### config.mk
export PLATFORM = ihp-sg13g2
export DESIGN_NAME = seq_bidir_shifter
export DESIGN_NICKNAME = d
export VERILOG_FILES = /design/src/rtl/seq_bidir_shifter.sv
export SDC_FILE = /design/constraint.sdc
export NUM_CORES = 1
export LEC_CHECK = 0
export BUFFER_PORTS_ARGS = -buffer_cell sg13g2_buf_2
export CORE_AREA = 20 20 89 92
export DETAILED_ROUTE_END_ITERATION = 8
export DIE_AREA = 0 0 109 112
export PLACE_DENSITY_LB_ADDON = 0.3
export SLEW_MARGIN = 5
export SYNTH_ARGS = -nofsm -noshare
export SYNTH_HDL_FRONTEND = slang
export SYNTH_SLANG_ARGS = --single-unit
### constraint.sdc
create_clock -name clk -period 2.6 [get_ports clk]
set_input_delay 0.52 -clock clk [delete_from_list [all_inputs] [get_ports clk]]
set_output_delay 0.52 -clock clk [all_outputs]
set_load 0.005 [all_outputs]
### src/rtl/seq_bidir_shifter.sv
// Iterative bidirectional shifter: one bit position per clock, with
// logical, arithmetic and rotate modes. Presents a registered result,
// a last-bit-out carry flag and a one-cycle done pulse.
module seq_bidir_shifter #(
  parameter int WIDTH   = 8,
  parameter int SHAMT_W = $clog2(WIDTH)
) (
  input  logic               clk,
  input  logic               reset,
  input  logic               start,
  input  logic [WIDTH-1:0]   d_in,
  input  logic [SHAMT_W-1:0] shift_amount,
  input  logic               shift_direction,
  input  logic [1:0]         mode,
  output logic               busy,
  output logic               done,
  output logic [WIDTH-1:0]   shifter_out,
  output logic               carry_out
);

  typedef enum logic [1:0] {
    IDLE  = 2'd0,
    SHIFT = 2'd1,
    DONE  = 2'd2
  } state_t;

  // Mode 2'b11 is not decoded and therefore behaves as logical.
  localparam logic [1:0] MODE_ARITH = 2'b01;
  localparam logic [1:0] MODE_ROT   = 2'b10;

  state_t             state_q, state_d;
  logic [WIDTH-1:0]   work_q, work_d;
  logic [SHAMT_W-1:0] cnt_q, cnt_d;
  logic               dir_q, dir_d;
  logic [1:0]         mode_q, mode_d;
  logic [WIDTH-1:0]   shifter_out_q, shifter_out_d;
  logic               carry_q, carry_d;

  logic [WIDTH-1:0]   step_work;
  logic               step_bit;
  logic               fill_bit;
  logic               accept;

  // Single-position shift of the work register under the captured controls.
  always_comb begin
    // NOTE: every variable assigned in always_comb gets a default first so
    // no path leaves it unassigned, which would infer a latch.
    fill_bit  = 1'b0;
    step_bit  = dir_q ? work_q[0] : work_q[WIDTH-1];
    step_work = work_q;
    if (!dir_q) begin
      if (mode_q == MODE_ROT) begin
        fill_bit = work_q[WIDTH-1];
      end
      step_work = {work_q[WIDTH-2:0], fill_bit};
    end else begin
      if (mode_q == MODE_ROT) begin
        fill_bit = work_q[0];
      end else if (mode_q == MODE_ARITH) begin
        fill_bit = work_q[WIDTH-1];
      end
      step_work = {fill_bit, work_q[WIDTH-1:1]};
    end
  end

  // Next-state, datapath and result update for the IDLE/SHIFT/DONE sequencer.
  always_comb begin
    state_d       = state_q;
    work_d        = work_q;
    cnt_d         = cnt_q;
    dir_d         = dir_q;
    mode_d        = mode_q;
    shifter_out_d = shifter_out_q;
    carry_d       = carry_q;
    accept        = start && (state_q == IDLE || state_q == DONE);

    case (state_q)
      SHIFT: begin
        work_d = step_work;
        cnt_d  = cnt_q - SHAMT_W'(1);
        // Final step: the result is registered together with the last shift.
        if (cnt_q == SHAMT_W'(1)) begin
          shifter_out_d = step_work;
          carry_d       = step_bit;
          state_d       = DONE;
        end
      end
      DONE: begin
        state_d = IDLE;
      end
      default: begin
        state_d = IDLE;
      end
    endcase

    // Start is honoured in IDLE and DONE, so a DONE cycle can chain directly.
    if (accept) begin
      work_d = d_in;
      cnt_d  = shift_amount;
      dir_d  = shift_direction;
      mode_d = mode;
      if (shift_amount == '0) begin
        shifter_out_d = d_in;
        carry_d       = 1'b0;
        state_d       = DONE;
      end else begin
        state_d = SHIFT;
      end
    end
  end

  // State and datapath registers with synchronous reset.
  always_ff @(posedge clk) begin
    // NOTE: sequential state uses non-blocking assignments so all registers
    // update from the same pre-edge values.
    if (reset) begin
      state_q       <= IDLE;
      work_q        <= '0;
      cnt_q         <= '0;
      dir_q         <= 1'b0;
      mode_q        <= 2'b00;
      shifter_out_q <= '0;
      carry_q       <= 1'b0;
    end else begin
      state_q       <= state_d;
      work_q        <= work_d;
      cnt_q         <= cnt_d;
      dir_q         <= dir_d;
      mode_q        <= mode_d;
      shifter_out_q <= shifter_out_d;
      carry_q       <= carry_d;
    end
  end

  assign busy        = (state_q == SHIFT);
  assign done        = (state_q == DONE);
  assign shifter_out = shifter_out_q;
  assign carry_out   = carry_q;

endmodule

Yosys cells after proc, flatten, opt, wreduce, memory -nomap -nowiden
Cells that the tools add are included.
{"block": "classes", "n_addsub": 1, "multipliers": 0, "n_div": 0, "magnitude_cmp": 0, "n_eq_ne": 6, "shift": 0, "muxes": 21, "bitwise_logic": 0, "reduce_logical": 5}
{"operator": "$mux 8", "count": 7}
{"operator": "$mux 1", "count": 8}
{"operator": "$mux 2", "count": 4}
{"operator": "$mux 3", "count": 2}
{"operator": "$eq 2x1->1 const B", "count": 2}
{"operator": "$eq 2x2->1 const B", "count": 2}
{"operator": "$eq 3x1->1 const B", "count": 1}
{"operator": "$logic_not 3->1", "count": 1}
{"operator": "$ne 3x1->1 const B", "count": 1}
{"operator": "$sub 3x1->3 const B", "count": 1}
{"operator": "$logic_not 2->1", "count": 1}
{"operator": "$reduce_bool 2->1", "count": 1}
{"operator": "$logic_and 1x1->1", "count": 1}
{"operator": "$logic_or 1x1->1", "count": 1}
{"block": "word_totals", "ff_bits": 25, "latchBits": 0, "ramBits": 0, "mem_bits_ro": 0, "in_bits": 17, "word_cells": 40, "memories": 0}

Depth between registers and ports, before layout
Gate-level depths: netlist of run 1.
{"block": "logic_depth", "depth_word": 8, "ltp_mapped": 6, "depth_no_buf": 5}

Least setup slack after synthesis of run 1
OpenSTA, ideal clock, no wires.
{"block": "synth_timing", "kind": "input-to-reg", "startpoint": "input start", "endpoint": "register shifter_out_q[0] (netlist: shifter_out[0])", "setup_time_ns": 0.130, "arrival_time_ns": 1.014, "setup_slack_ns": 1.456, "stages": 6, "n_path_buf": 2, "cell_sequence": "nor2b_1 buf_2 and2_1 buf_2 nand3_1 o21ai_1"}
{"block": "synth_between", "elab_chain_cells": 2}
{"element": "start, declared", "line": "10", "text": "input logic start,"}
{"element": "$logic_and 1x1->1", "line": "75", "text": "accept = start && (state_q == IDLE || state_q == DONE);"}
{"element": "$mux 8", "line": "97", "text": "if (accept) begin"}
{"element": "end signal, assigned", "line": "130", "text": "shifter_out_q <= shifter_out_d;"}
{"element": "end, declared", "line": "36", "text": "logic [WIDTH-1:0] shifter_out_q, shifter_out_d;"}
No other way between the ends.
A chain may end at the register's enable or synchronous reset.

Worst setup path in the final report of run 1
{"block": "layout_timing", "startpoint": "register state_q[1]", "endpoint": "output busy"}
{"block": "layout_between", "elab_chain_cells": 1}
{"element": "start, declared", "line": "31", "text": "state_t state_q, state_d;"}
{"element": "start signal, assigned", "line": "125", "text": "state_q <= state_d;"}
{"element": "$eq 2x1->1", "line": "135", "text": "assign busy = (state_q == SHIFT);"}
{"element": "end, declared", "line": "15", "text": "output logic busy,"}
No other way between the ends.

==> reports/results.tsv, run 1 <==
metric	value	unit
outcome	completed	
grt_start_max_net_pins	9	
fin_skew	0.0121	ns
final-setup-viol-count	0	
cp_max_fo	7	
crit_start	state_q[1]$_SDFFE_PP0P_	
place_congestion	0.557	
die-area	12200	um^2
start_kind	flop	
place_hpwl	3930	um
peakVddDrop	1800	uV
min_from	carry_out$_SDFF_PP0_	
clk_path_buf_depth	2	
required	2.08	ns
hold_class	flop to flop	
multiInputGateArea	1150	um^2
nets	229	
reg2reg_from	state_q[1]$_SDFFE_PP0P_	
wl_metal4	243	um
grt_pass1_wl	7700	um
syn_area	2520	um^2
first_iter_violations	91	
synth-seq-cells	25	
wirelength	4740	um
n_fill_cell	258	
die_x	109	um
grt_pass1_vias	1249	
tns	0	ns
drtAntennaViolNets	0	
finalCritPeriodShare	55.6	%
power_frac_comb	12.2	%
power_density	261	nW/um^2
postCtsSetupRepairBufs	0	
remaining_drc_errors	0	
cts_root_buf	buf_2	
intPower	0.625	mW
ys_types	27	
cts_buffers	5	
end_kind	output port	
avgRoutedWirePerCell	22.3	um
hold_viol	0	
maxCapViolCount	0	
grt_setup_unrepaired	no	
grt_overflow_total	0	
metal3_length	2020	um
htree_levels	2	
final-max-slew-violation-count	0	
hold_buffers	0	
crit_arrival	0.92	ns
leakage	116	nW
power_switching	0.152	mW
final_common_cell	buf_2	
final_cell_mix	buf_2, dfrbpq_1, tiehi	
syn_inst	154	
antenna_cells	0	
numClockSinks	25	
core_area	4670	um^2
finalCriticalPeriod	1.44	ns
syn_area_per_cell	16.4	um^2
worst_slew_pin_slew	0.304	ns
n_tap_cell	0	
area_growth_syn_to_layout	17.9	%
synth_flop_cell	dfrbpq_1	
antenna_found_initial	0	
rows	18	
seq_area_frac_synth	48.5	%
seq_power_share	71.7	%
grt_usage	5.73	%
fmax	692	MHz
slew_headroom	87.9	%
synth_warnings	1	
clk_latency	0.21	ns
via_count	1238	
io_buffers	27	
drive_gt1_share	19.2	%
placement.cell_area	2910	um^2
crit_type	flop to output port	
vias_per_cell	5.81	
finish.utilization	63.7	%
first_pass_iters	4	
drv_fanout	0	
dieHeight	112	um
clkPwrFrac	16.1	%
cts_resized	0	
design_area	2980	um^2
tritoncts	built	
initial_core_util	54.0	%
wl_metal2	2470	um
swShare	19.6	%
regArea	1220	um^2
pin_count	28	
path_clk_slew	0.08	ns
## power by group through the flow
stage	clock, mW	combinational [mW]	sequential, mW
global placement	0	0.0908	0.567
floorplan	0	0.0672	0.564
CTS	0.130	0.0935	0.557
global route	0.140	0.106	0.559
detailed placement	0	0.0933	0.569
finish	0.125	0.0947	0.558
## worst paths after layout
kind	endpoint	slack (ns)	cells after the start
max	busy	1.16	4
min	carry_out$_SDFF_PP0_	0.33	2
max reg2reg	shifter_out[5]$_SDFF_PP0_	1.30	6
min reg2reg	carry_out$_SDFF_PP0_	0.33	2
## cells in the mapped netlist (2+ instances only)
cell	instances	area (um^2)
a21oi_1	21	191
a221oi_1	2	29.0
a22oi_1	10	108
and2_1	3	27.2
and4_1	6	87.1
buf_1	2	14.5
buf_2	4	36.3
buf_4	3	43.5
dfrbpq_1	25	1220
inv_1	4	21.8
inv_2	3	21.8
mux2_1	9	163
nand2_1	13	94.3
nand2b_1	3	27.2
nand3_1	7	63.5
nor2_1	9	65.3
nor2b_1	7	63.5
nor3_1	5	45.4
o21ai_1	10	90.7
## registers in the layout (all words and copies together) (netlist names)
signal       flops
dir_q            1
cnt_q            3
mode_q           2
shifter_out      8
carry_out        1
state_q          2
work_q           8
## metal layers
metal   GRT usage, %  part of all wire [%]  vias up
Metal1             -                     -      656
Metal2          15.4                    52      542
Metal3          8.51                    43       40
Metal4             0                   5.1        0
Metal5             0                     0        -
## stage by stage
step / std cells / setup WS (ns) / power [mW] / hold WS, ns
6_report: 213 / 1.16 / 0.778 / 0.334
5_1_grt: 213 / 1.04 / 0.805 / 0.365
4_1_cts: 213 / 1.14 / 0.780 / 0.338
3_5_place_dp: 205 / 1.14 / 0.662 / 0.318
3_3_place_gp: 205 / 1.17 / 0.658 / 0.302
2_1_floorplan: 178 / 1.46 / 0.632 / 0.286
## critical path: stages, from the launching register on
cell and delay, ns:
dfrbpq_1 0.20, nand2b_2 0.15, inv_2 0.09, buf_1 0.16, buf_2 0.11
## logic make-up after synthesis
logic type	share of synthesized area, %
flops	48.5
simple gates	22.6
compound gates	16.6
buf+inv	5.46
other cells	0.288
mux	6.47
## cell type report
class	count	area share [%]
tie cells	25	6.10
clock inverters	3	0.549
repair buffers	36	10.4
multi-input cells	112	38.8
clock buffers	5	1.52
inverters	7	1.46
flip-flops and latches	25	41.2
(Power assumes the default switching activity.)
==> run 2, diff against run 1 <==
- CORE_AREA: 20 20 89 92 -> 20 20 93 96
- DIE_AREA: 0 0 109 112 -> 0 0 113 116
- clock period: 2.6 -> 1.2 ns (I/O delays scaled with it)
==> reports/results.tsv, run 2 (synthesized netlist as in run 1, its figures left out) <==
metric	value	unit	change
io_buffers	27		unchanged
fmax	915	MHz	
cp_slowest_stage_delay	0.22	ns	was 0.20 ns
first_iter_violations	85		was 91
place_hpwl	3960	um	was 3930 um
remaining_drc_errors	0		unchanged
finalCritPeriodShare	91.1	%	
crit_arrival	0.85	ns	was 0.92 ns
grt_start_max_net_pins	9		unchanged
hold_viol	0		unchanged
grt_usage	5.25	%	was 5.73%
final-setup-viol-count	0		unchanged
leakage	147	nW	was 116 nW
pin_count	28		unchanged
power_density	584	nW/um^2	was 261 nW/um^2
start_kind	flop		unchanged
hold_class	primary input to flop		was flop to flop
grt_overflow_total	0		unchanged
peakVddDrop	5750	uV	was 1800 uV
rows	19		was 18
drive_gt1_share	20.0	%	was 19.2%
dieHeight	116	um	was 112 um
cpMostUsedCell	buf_2		
r2r_setup_slack	0.16	ns	was 1.30 ns
clk_path_buf_depth	2		unchanged
grt_setup_unrepaired	no		unchanged
cp_slowest_cell	dfrbpq_1		unchanged
first_pass_iters	4		unchanged
drv_fanout	0		unchanged
antenna_cells	0		unchanged
avgRoutedWirePerCell	22.4	um	was 22.3 um
initial_core_util	48.5	%	was 54.0%
tritoncts	built		unchanged
finalCriticalPeriod	1.09	ns	
whs	0.217	ns	was 0.334 ns
die_x	113	um	was 109 um
place_congestion	0.471		was 0.557
hold_buffers	0		unchanged
drtAntennaViolNets	0		unchanged
grt_pass1_vias	1254		was 1249
outcome	completed		unchanged
htree_levels	2		unchanged
final-max-slew-violation-count	0		unchanged
core_area	5210	um^2	was 4670 um^2
antenna_found_initial	0		unchanged
maxCapViolCount	0		unchanged
wirelength	4820	um	was 4740 um
n_fill_cell	293		was 258
postCtsSetupRepairBufs	0		unchanged
grt_pass1_wl	7600	um	was 7700 um
cts_root_buf	buf_4		was buf_2
path_clk_slew	0.04	ns	was 0.08 ns
clk_latency	0.19	ns	was 0.21 ns
required	0.96	ns	was 2.08 ns
die-area	13100	um^2	was 12200 um^2
via_count	1228		was 1238
fin_skew	0.00535	ns	was 0.0121 ns
final_common_cell	buf_2		unchanged
slew_headroom	90.0	%	was 87.9%
tns	0	ns	unchanged
vias_per_cell	5.71		was 5.81
worst_slew_pin_slew	0.251	ns	was 0.304 ns
cp_cell_sequence	nand2b_2 -> inv_2 -> buf_2 -> buf_2		was nand2b_2 -> inv_2 -> buf_1 -> buf_2
final_cell_mix	buf_2, dfrbpq_1, tiehi		unchanged
crit_type	flop to output port		unchanged
numClockSinks	25		unchanged
end_kind	output port		unchanged
area_growth_syn_to_layout	19.7	%	was 17.9%
n_tap_cell	0		unchanged
cts_buffers	5		unchanged
nets	231		was 229
cp_max_fo	8		was 7
[run 2: cell types whose count changed in the layout (fill, tap and decap cells not counted), sizes merged]
| cell | previous run | this run |
|---|---|---|
| buf | 41 | 43 |
[run 2: final timing paths]
kind                                         startpoint                         to  cells past startpoint
worst max-delay path            state_q[0]$_SDFFE_PP0P_                       busy                      4
worst min-delay path                            mode[1]     mode_q[1]$_SDFFE_PP0P_                      3
worst max register to register    cnt_q[0]$_SDFFE_PP0P_  shifter_out[3]$_SDFF_PP0_                      5
worst min register to register     carry_out$_SDFF_PP0_       carry_out$_SDFF_PP0_                      2
[run 2: metrics by stage]
step	instances	utilization (%)	instance area, um^2	setup slack [ns]	total power, mW
after floorplan	178	-	2700	0.329	1.37
after detailed placement	207	56.3	2930	0.146	1.44
after CTS	215	58.0	3020	0.0526	1.77
after global placement	207	56.3	2930	0.173	1.43
final	215	58.0	3020	0.107	1.76
after global routing	215	58.0	3020	0.0293	1.83
[run 2: routing by layer]
metal | global-route usage (%) | vias up | wire length [um]
Metal2 | 13.7 | 544 | 2630
Metal1 | - | 663 | -
Metal3 | 7.94 | 21 | 2090
Metal5 | 0 | - | 0
Metal4 | 0 | 0 | 100
[run 2: report_power, final]
group	switching, mW	internal, mW
Sequential	0.0288	1.19
Combinational	0.122	0.0883
Clock	0.177	0.161
[run 2: area by class of cell]
type | instances | area, um^2 | area share, %
repair buffers | 38 | 328 | 10.9
inverters | 7 | 43.5 | 1.44
clock buffers | 5 | 72.6 | 2.40
tie cells | 25 | 181 | 6.01
multi-input cells | 112 | 1150 | 38.2
flip-flops and latches | 25 | 1220 | 40.5
clock inverters | 3 | 16.3 | 0.541
[run 2: repair_timing]
action | in CTS | in global routing
endpoints found under the hold margin | 0 | 0
setup endpoints to repair | 0 | 1
resized for setup | 0 | 1
[run 2: critical path, delay by kind of cell, from the launching register on]
family                 cells  cell delay (ns)
buffers and inverters      3             0.33
AND/OR/NAND/NOR            1             0.12
flip-flops                 1             0.22
==> run 3, diff against run 2 <==
- REMOVE_ABC_BUFFERS: unset -> 1
==> reports/results.tsv, run 3 (synthesized netlist as in run 1, its figures left out) <==
metric	value	unit	change
first_pass_iters	4		unchanged
initial_core_util	48.5	%	unchanged
pin_count	28		unchanged
maxCapViolCount	0		unchanged
grt_setup_unrepaired	no		unchanged
swShare	19.1	%	was 18.6%
die-area	13100	um^2	unchanged
drtAntennaViolNets	0		unchanged
antenna_cells	0		unchanged
clk_latency	0.19	ns	about the same
final_common_cell	buf_2		unchanged
nets	234		was 231
numClockSinks	25		unchanged
final-setup-viol-count	0		unchanged
rows	19		unchanged
clk_path_buf_depth	2		unchanged
core_area	5210	um^2	unchanged
leakage	146	nW	was 147 nW
grt_use_metal4	0	%	unchanged
remaining_drc_errors	0		unchanged
place_congestion	0.489		was 0.471
grt_overflow_total	0		unchanged
place_inst	210		was 207
clkPwrFrac	19.5	%	was 19.2%
power_density	584	nW/um^2	about the same
fin_skew	0.00393	ns	was 0.00535 ns
fin_cells	218		was 215
regArea	1220	um^2	unchanged
avgRoutedWirePerCell	23.4	um	was 22.4 um
final-max-slew-violation-count	0		unchanged
grt_usage	5.68	%	was 5.25%
multiInputGateArea	1150	um^2	unchanged
htree_levels	2		unchanged
crit_type	flop to output port		unchanged
cp_max_fo	7		was 8
finalCritPeriodShare	91.3	%	was 91.1%
hold_viol	0		unchanged
antenna_found_initial	0		unchanged
grt_pass1_vias	1335		was 1254
seq_power_share	68.3	%	was 68.9%
crit_arrival	0.86	ns	was 0.85 ns
first_iter_violations	65		was 85
cts_resized	0		unchanged
grt_use_metal2	14.8	%	was 13.7%
cts_root_buf	buf_4		unchanged
start_kind	flop		unchanged
postCtsSetupRepairBufs	0		unchanged
die_x	113	um	unchanged
tns	0	ns	unchanged
top_usage_layer	Metal2		unchanged
worst_slew_pin_slew	0.244	ns	was 0.251 ns
slew_headroom	90.3	%	was 90.0%
tritoncts	built		unchanged
fmax	913	MHz	was 915 MHz
io_buffers	27		unchanged
vias_per_cell	5.78		was 5.71
end_kind	output port		unchanged
via_count	1260		was 1228
power_frac_comb	12.2	%	was 11.9%
n_tap_cell	0		unchanged
wirelength	5100	um	was 4820 um
grt_util_metal3	8.56	%	was 7.94%
finalCriticalPeriod	1.10	ns	was 1.09 ns
power_switching	0.340	mW	was 0.327 mW
cts_buffers	5		unchanged
area_growth_syn_to_layout	20.7	%	was 19.7%
drive_gt1_share	19.3	%	was 20.0%
path_clk_slew	0.05	ns	was 0.04 ns
hold_class	primary input to flop		unchanged
holdPathStages	3		unchanged
drv_fanout	0		unchanged
n_fill_cell	289		was 293
grt_pass1_wl	8330	um	was 7600 um
peakVddDrop	5800	uV	was 5750 uV
intPower	1.44	mW	about the same
dieHeight	116	um	unchanged
final_cell_mix	buf_2, dfrbpq_1, tiehi		unchanged
place_hpwl	4190	um	was 3960 um
grt_start_max_net_pins	9		unchanged
reg2reg_depth	6		was 5
hold_buffers	0		unchanged
required	0.96	ns	about the same
outcome	completed		unchanged
run 3: cell types whose count changed in the layout (fill, tap and decap cells not counted), sizes merged:
cell	delta
buf	+3
run 3: through the flow:
step / cell area (um^2) / setup WS [ns] / util (%) / total power, mW / hold WS, ns
2_1_floorplan: 2600 / 0.0396 / - / 1.35 / 0.279
3_3_place_gp: 2960 / 0.147 / 56.8 / 1.43 / 0.308
3_5_place_dp: 2960 / 0.0919 / 56.8 / 1.45 / 0.308
4_1_cts: 3050 / 0.0950 / 58.5 / 1.79 / 0.212
5_1_grt: 3050 / 0.0178 / 58.5 / 1.85 / 0.212
6_report: 3050 / 0.105 / 58.5 / 1.78 / 0.214
run 3: area by class of cell:
cell class	count	area share [%]
clock inverter	3	0.536
clock buffer	5	2.38
tie	25	5.96
timing repair buffer	41	11.6
sequential	25	40.2
multi-input combinational	112	37.9
inverter	7	1.43
run 3: layer usage:
layer | up-vias | part of all wire (%) | routed length, um
Metal1 | 668 | - | -
Metal2 | 569 | 55 | 2820
Metal3 | 23 | 42 | 2150
Metal4 | 0 | 2.6 | 132
Metal5 | - | 0 | 0
run 3: worst max-delay path, cell delays in order (launching register included):
cell	delay, ns
dfrbpq_1	0.22
nand2b_2	0.11
inv_2	0.10
buf_1	0.14
buf_2	0.10
run 3: power by group through the flow:
stage | clock network, mW | logic, mW | registers, mW
6_report | 0.347 | 0.217 | 1.22
5_1_grt | 0.386 | 0.241 | 1.22
4_1_cts | 0.358 | 0.215 | 1.22
3_5_place_dp | 0 | 0.215 | 1.23
3_3_place_gp | 0 | 0.205 | 1.23
2_1_floorplan | 0 | 0.126 | 1.23
run 3: final timing paths:
check,from,end,slack (ns)
max,state_q[0]$_SDFFE_PP0P_,busy,0.10
min,d_in[2],shifter_out[2]$_SDFF_PP0_,0.21
max reg2reg,state_q[0]$_SDFFE_PP0P_,shifter_out[3]$_SDFF_PP0_,0.15
min reg2reg,carry_out$_SDFF_PP0_,carry_out$_SDFF_PP0_,0.32
